===== config.mk =====
export PLATFORM = ihp-sg13g2
export DESIGN_NAME = riscv_tpr_update_ctrl
export DESIGN_NICKNAME = d
export VERILOG_FILES = /design/src/rtl/riscv_defines.sv /design/src/rtl/riscv_inflight_counter.sv /design/src/rtl/riscv_tpr_update_ctrl.sv
export SDC_FILE = /design/constraint.sdc
export NUM_CORES = 1
export LEC_CHECK = 0
export ABC_CLOCK_PERIOD_IN_PS = 1000
export BUFFER_PORTS_ARGS = -buffer_cell sg13g2_buf_2
export CAP_MARGIN = 20
export CORE_ASPECT_RATIO = 1.75
export CORE_MARGIN = 30
export CORE_UTILIZATION = 50
export DETAILED_ROUTE_END_ITERATION = 8
export PLACE_DENSITY = 0.78
export RECOVER_POWER = 25
export SYNTH_ARGS = -nofsm -noshare
export SYNTH_HDL_FRONTEND = slang
export SYNTH_SLANG_ARGS = --single-unit

===== constraint.sdc =====
create_clock -name clk -period 1 [get_ports clk]
set_input_delay 0.1 -clock clk [delete_from_list [all_inputs] [get_ports clk]]
set_output_delay 0.1 -clock clk [all_outputs]
set_load 0.02 [all_outputs]

===== src/rtl/riscv_defines.sv =====
// Shared TPR field constants and the update sequencer state type.
// Imported by the TPR update controller and its in-flight counter.
package riscv_defines;

  localparam int TPR_MODE_LOW  = 0;
  localparam int TPR_MODE_HIGH = 3;
  localparam int TPR_TAG_LOW   = 4;
  localparam int TPR_TAG_HIGH  = 30;
  localparam int TPR_LOCK_BIT  = 31;

  typedef enum logic [1:0] {
    TPR_IDLE,
    TPR_DRAIN,
    TPR_COMMIT
  } tpr_ctrl_state_e;

endpackage


===== src/rtl/riscv_inflight_counter.sv =====
// Counts instructions between ID issue and WB retire.
// Flush clears it; saturation and underflow are held and asserted.
module riscv_inflight_counter
  import riscv_defines::*;
#(
  parameter int MAX = 4,
  localparam int W = $clog2(MAX + 1)
) (
  input  logic         clk,
  input  logic         rst_n,
  input  logic         issue_i,
  input  logic         retire_i,
  input  logic         flush_i,
  output logic [W-1:0] count_o,
  output logic         zero_o
);

  localparam logic [W-1:0] CMAX = W'(MAX);

  logic [W-1:0] count_q;
  logic [W-1:0] count_d;

  // Next count: flush wins, then issue-only / retire-only.
  always_comb begin
    count_d = count_q;
    if (flush_i) begin
      count_d = '0;
    end else if (issue_i && !retire_i) begin
      if (count_q != CMAX) count_d = count_q + W'(1);
    end else if (retire_i && !issue_i) begin
      if (count_q != '0) count_d = count_q - W'(1);
    end
  end

  // Count register.
  always_ff @(posedge clk) begin
    if (!rst_n) count_q <= '0;
    else        count_q <= count_d;
  end

  assign count_o = count_q;
  assign zero_o  = (count_q == '0);

  a_no_sat: assert property (@(posedge clk)
    disable iff (!rst_n)
    !(issue_i && !retire_i && !flush_i
      && count_q == CMAX));

  a_no_under: assert property (@(posedge clk)
    disable iff (!rst_n)
    !(retire_i && !issue_i && !flush_i
      && count_q == '0));

endmodule


===== src/rtl/riscv_tpr_update_ctrl.sv =====
// TPR update sequencer: drains tagged in-flight work, then commits.
// Optional LOCK bit behaviour enabled with DIFT_TPR_LOCK_EN.
module riscv_tpr_update_ctrl
  import riscv_defines::*;
#(
  parameter logic [31:0] TPR_RESET     = 32'h0000_0000,
  parameter int          MAX_INFLIGHT  = 4,
  parameter int          DRAIN_TIMEOUT = 64
) (
  input  logic        clk,
  input  logic        rst_n,
  input  logic        csr_tpr_we_i,
  input  logic [31:0] csr_tpr_wdata_i,
  output logic        csr_tpr_ready_o,
  input  logic        issue_i,
  input  logic        retire_i,
  input  logic        flush_i,
  output logic        stall_id_o,
  output logic [31:0] tpr_o,
  output logic        tpr_pending_o,
`ifdef DIFT_TPR_LOCK_EN
  output logic        tpr_lock_err_o,
`endif
  output logic        drain_timeout_o
);

  localparam int CW = $clog2(MAX_INFLIGHT + 1);
  localparam int TW = $clog2(DRAIN_TIMEOUT);
  localparam logic [TW-1:0] TO_LAST =
    TW'(DRAIN_TIMEOUT - 1);
  localparam logic [CW-1:0] CMAX = CW'(MAX_INFLIGHT);

  tpr_ctrl_state_e state_q, state_d;
  logic [31:0]     tpr_q, tpr_d;
  logic [31:0]     pend_q, pend_d;
  logic [TW-1:0]   to_q, to_d;

  logic [CW-1:0] inflight;
  logic          inflight_zero;
  logic          locked;
  logic          lock_err;
  logic          timeout;

  riscv_inflight_counter #(
    .MAX (MAX_INFLIGHT)
  ) u_inflight (
    .clk      (clk),
    .rst_n    (rst_n),
    .issue_i  (issue_i),
    .retire_i (retire_i),
    .flush_i  (flush_i),
    .count_o  (inflight),
    .zero_o   (inflight_zero)
  );

`ifdef DIFT_TPR_LOCK_EN
  assign locked = tpr_q[TPR_LOCK_BIT];
`else
  assign locked = 1'b0;
`endif

  // Next-state, commit datapath and handshake outputs.
  always_comb begin
    state_d         = state_q;
    tpr_d           = tpr_q;
    pend_d          = pend_q;
    to_d            = to_q;
    csr_tpr_ready_o = 1'b0;
    stall_id_o      = 1'b1;
    timeout         = 1'b0;
    lock_err        = 1'b0;
    unique case (state_q)
      TPR_IDLE: begin
        csr_tpr_ready_o = 1'b1;
        stall_id_o      = csr_tpr_we_i && !locked;
        lock_err        = csr_tpr_we_i && locked;
        if (csr_tpr_we_i && !locked) begin
          pend_d  = csr_tpr_wdata_i;
          to_d    = '0;
          state_d = TPR_DRAIN;
        end
      end
      TPR_DRAIN: begin
        to_d = to_q + TW'(1);
        if (inflight_zero) begin
          tpr_d   = pend_q;
          state_d = TPR_COMMIT;
        end else if (to_q == TO_LAST) begin
          tpr_d   = pend_q;
          timeout = 1'b1;
          state_d = TPR_COMMIT;
        end
      end
      TPR_COMMIT: begin
        state_d = TPR_IDLE;
      end
      default: begin
        state_d = TPR_IDLE;
      end
    endcase
  end

  // State and TPR registers; reset drops any pending write.
  always_ff @(posedge clk) begin
    if (!rst_n) begin
      state_q <= TPR_IDLE;
      tpr_q   <= TPR_RESET;
      pend_q  <= TPR_RESET;
      to_q    <= '0;
    end else begin
      state_q <= state_d;
      tpr_q   <= tpr_d;
      pend_q  <= pend_d;
      to_q    <= to_d;
    end
  end

  assign tpr_o           = tpr_q;
  assign tpr_pending_o   = (state_q == TPR_DRAIN);
  assign drain_timeout_o = timeout && rst_n;
`ifdef DIFT_TPR_LOCK_EN
  assign tpr_lock_err_o  = lock_err && rst_n;
`endif

  a_inflight_range: assert property (@(posedge clk)
    disable iff (!rst_n)
    inflight <= CMAX);

endmodule


==> results.md <==
- Result of the run: finished, violations left
- Violations in the final reports: max-fanout violations, negative setup slack
- Number of buffers created by CTS: 17
- Critical path's largest stage delay: ~0.18 ns
- Cell taking the most area after synthesis: dfrbpq_1
- Share of layout cells above drive strength 1: 21.5%
- Clock transition at the registers of the reported paths: about 0.030 ns
- Number of antenna violations at the first check in global routing: 0
- PnR worst setup slack: -0.156 ns
- Highest ir drop seen on vdd: ~9.9 mV
- Number of remaining DRC errors: 0
- Number of top-level pins: 74
- Via count of the first global-routing pass: between 3000 and 4000
- Clk Tree Root Cell: buf_8
- Synth Cell Area: between 6000 and 7000 um^2
- Register area: 3690 um^2
- Vias/cell: 5.14
- Worst path slowest cell: dfrbpq_2
- Critical path cell sequence: nand2b_1 -> inv_2 -> buf_8 -> nand3_1 -> nor3_2 -> buf_2
- Die Footprint: 30100 um^2
- Maximum number of pins on one net before global-route repair: 17
- Pins over their fanout limit: 1
- Fill count: 480
- Overflow left after global routing: 0
- Iteration-0 DRC count of the detailed router: 171
- Utilization after layout: 77.0%
- Core region area: between 10000 and 15000 um^2
- Worst slew margin relative to its limit: 93.1%
- Areal power density over the cells: 882 nW/um^2
- Final number of hold-violating endpoints: 0
- Most frequent cells after synthesis: 75 x dfrbpq_1, 69 x inv_1, 39 x a21oi_1, 36 x nand3_1, 33 x a22oi_1
- Max-cap viol count: 0
- Area of the multi-input gates: 1970 um^2
- Diodes inserted: 0
- Input/output buffers: between 70 and 80
- Clock tree from TritonCTS: built
- RSZ-0062 raised after global routing: true
- First-pass iteration count of the detailed router: 4
- Max clock buf depth: 2
- Instance count along the most critical hold path: 3
- Total via count after detailed routing: 3187
- Maximum frequency from static timing analysis: 0.865 GHz
- Number of instances in the synthesized netlist: 362
- Share of the clock period used by the worst path after layout: 116%
- Std-Cell Rows: 39
- Syn avg cell area: 17.3 um^2
- Logic depth of the worst path, buffers included: 6
- Final setup violation count: 51
- Endpoint required time on the critical path: 0.90 ns
- Max Transition Viols Final: 0
- Global-route usage over all layers: 6.46%
- Crit path capture type: primary output
- Length in cells of the worst reg-to-reg path: 7
- Type of the most critical hold path: in -> reg
- Synthesized flop and latch total: 75
- Static Leak: 0.263 uW
- Clock latency on the worst-skew pair: 0.30 ns
- Post-detail-place hpwl: 10200 um
- Total routed wirelength: roughly 14000 um
- Sequential share of the synthesized area: 58.6%
- Count leader, synth: dfrbpq_1
- Largest cells by area after synthesis: dfrbpq_1 59%, a21o_1 6.5%, inv_1 6.0%
- Buffers plus inverters on the worst setup path: 3
- Critical path startpoint category: register
- First-pass GRT wire length: 21600 um
- Clk sinks: 75
- Crit Path Class: reg -> out
- Family with the most delay on the worst path: simple AND/OR/NAND/NOR gates
- Min Clock Period, post-route: 1.16 ns
- Total Negative Setup Slacks: -1.94 ns
- Die outline width: 145 um
- Worst setup skew after layout: 0.0131 ns
- Fraction of post-synthesis cell area in the top cell type by area: between 50% and 60%
- Critical Path AT: 1.06 ns
- Critical path fanouts, max: 2
- Area added between synthesis and finish: 52.1%
- Number of nets in the layout: roughly 650
- Main synth FF type: dfrbpq_1
- Die Height: approximately 210 um
- Number of synthesis warnings: 1
- Tightest Pin Transition: about 0.17 ns
- Last weighted congestion value of the routability-driven placer: 0.532
- H-Tree Level Count: 4
- Remaining antenna violation count: 0
- Initial core utilization: between 50 and 60%
- Average wire per standard cell: between 20 and 25 um
- Cell variety after synth: 26
- Number of well taps: 0
[worst paths after layout]
kind                    from                     to  slack, ns
setup reg to reg  state_q[1]              tpr_o[26]      -0.09
hold / removal       flush_i  u_inflight.count_o[0]       0.02
setup / recovery  state_q[1]        drain_timeout_o      -0.16
hold reg to reg   pend_q[12]              tpr_o[12]       0.32
[area by class of cell]
| type | instances | area share [%] |
|---|---|---|
| clock buffer | 27 | 8.62 |
| tie | 75 | 5.71 |
| clock inverter | 5 | 0.285 |
| inverter | 69 | 3.96 |
| timing repair buffer | 176 | 22.2 |
| sequential | 75 | 38.7 |
| multi-input combinational | 193 | 20.6 |
[cell usage in the layout (no fill, tap or decap), drive strengths merged, types with 3 or more instances in the layout]
cell / count
buf: 171
tiehi: 75
dfrbpq: 75
inv: 74
a21oi: 39
nand3: 36
a22oi: 33
a21o: 32
dlygate4sd3: 32
nor2: 11
o21ai: 10
nand2b: 8
and2: 3
nor4: 3
nor3: 3
nand2: 3
[kinds of logic (layout without fill, tap and decap cells)]
kind of cell	after synthesis	count (layout)	synth area share [%]
AOI/OAI and AO/OA	114	114	19.3
buffers and inverters	93	277	10.4
and+or+nand+nor	77	77	11.2
other	1	75	0.116
xor gates and xnor gates	2	2	0.463
DFF	75	75	58.6
[per-stage QoR]
stage / cell area (um^2) / instances / hold slack, ns / setup slack (ns) / power [uW]
after floorplan: 6830 / 436 / 0.190 / -0.0311 / 4530
after global placement: 7710 / 538 / 0.276 / -0.0838 / 4700
after detailed placement: 7710 / 538 / 0.279 / -0.157 / 4720
after CTS: 9380 / 614 / 0.00306 / -0.127 / 8400
after global routing: 9540 / 620 / 0.00196 / -0.247 / 8640
final: 9540 / 620 / 0.0168 / -0.156 / 8410
[flip-flops by register name (all words and copies together) (netlist names)]
register and flops:
pend_q 32, tpr_o 32, to_q 6, u_inflight.count_o 3
state_q 2
[layer usage]
| layer | GRT usage [%] | vias to the layer above | wire [um] |
|---|---|---|---|
| Metal1 | - | 1719 | - |
| Metal2 | 18.2 | 1402 | 8470 |
| Metal4 | 0 | 0 | 336 |
| Metal3 | 8.89 | 66 | 5360 |
| Metal5 | 0 | - | 0 |
[power by group]
| group | internal, uW | switching, uW | total [uW] |
|---|---|---|---|
| Sequential | 4220 | 41.9 | 4260 |
| Combinational | 311 | 297 | 608 |
| Clock | 2520 | 1020 | 3540 |
| Total | 7050 | 1360 | 8410 |
[timing repair]
action	CTS	global route
setup endpoints to repair	42	72
gates resized for setup	32	20
pin swaps	17	13
endpoints found under the hold margin	29	3
setup buffers	16	8
hold buffers	29	3
[worst register-to-register path: stages, from the launching register on]
cell	delay, ns
dfrbpq_2	0.18
nand2b_1	0.11
inv_2	0.05
buf_8	0.07
buf_1	0.16
buf_4	0.17
nand3_1	0.10
a21oi_1	0.10
Note: power is estimated with default switching activity, not from simulation.
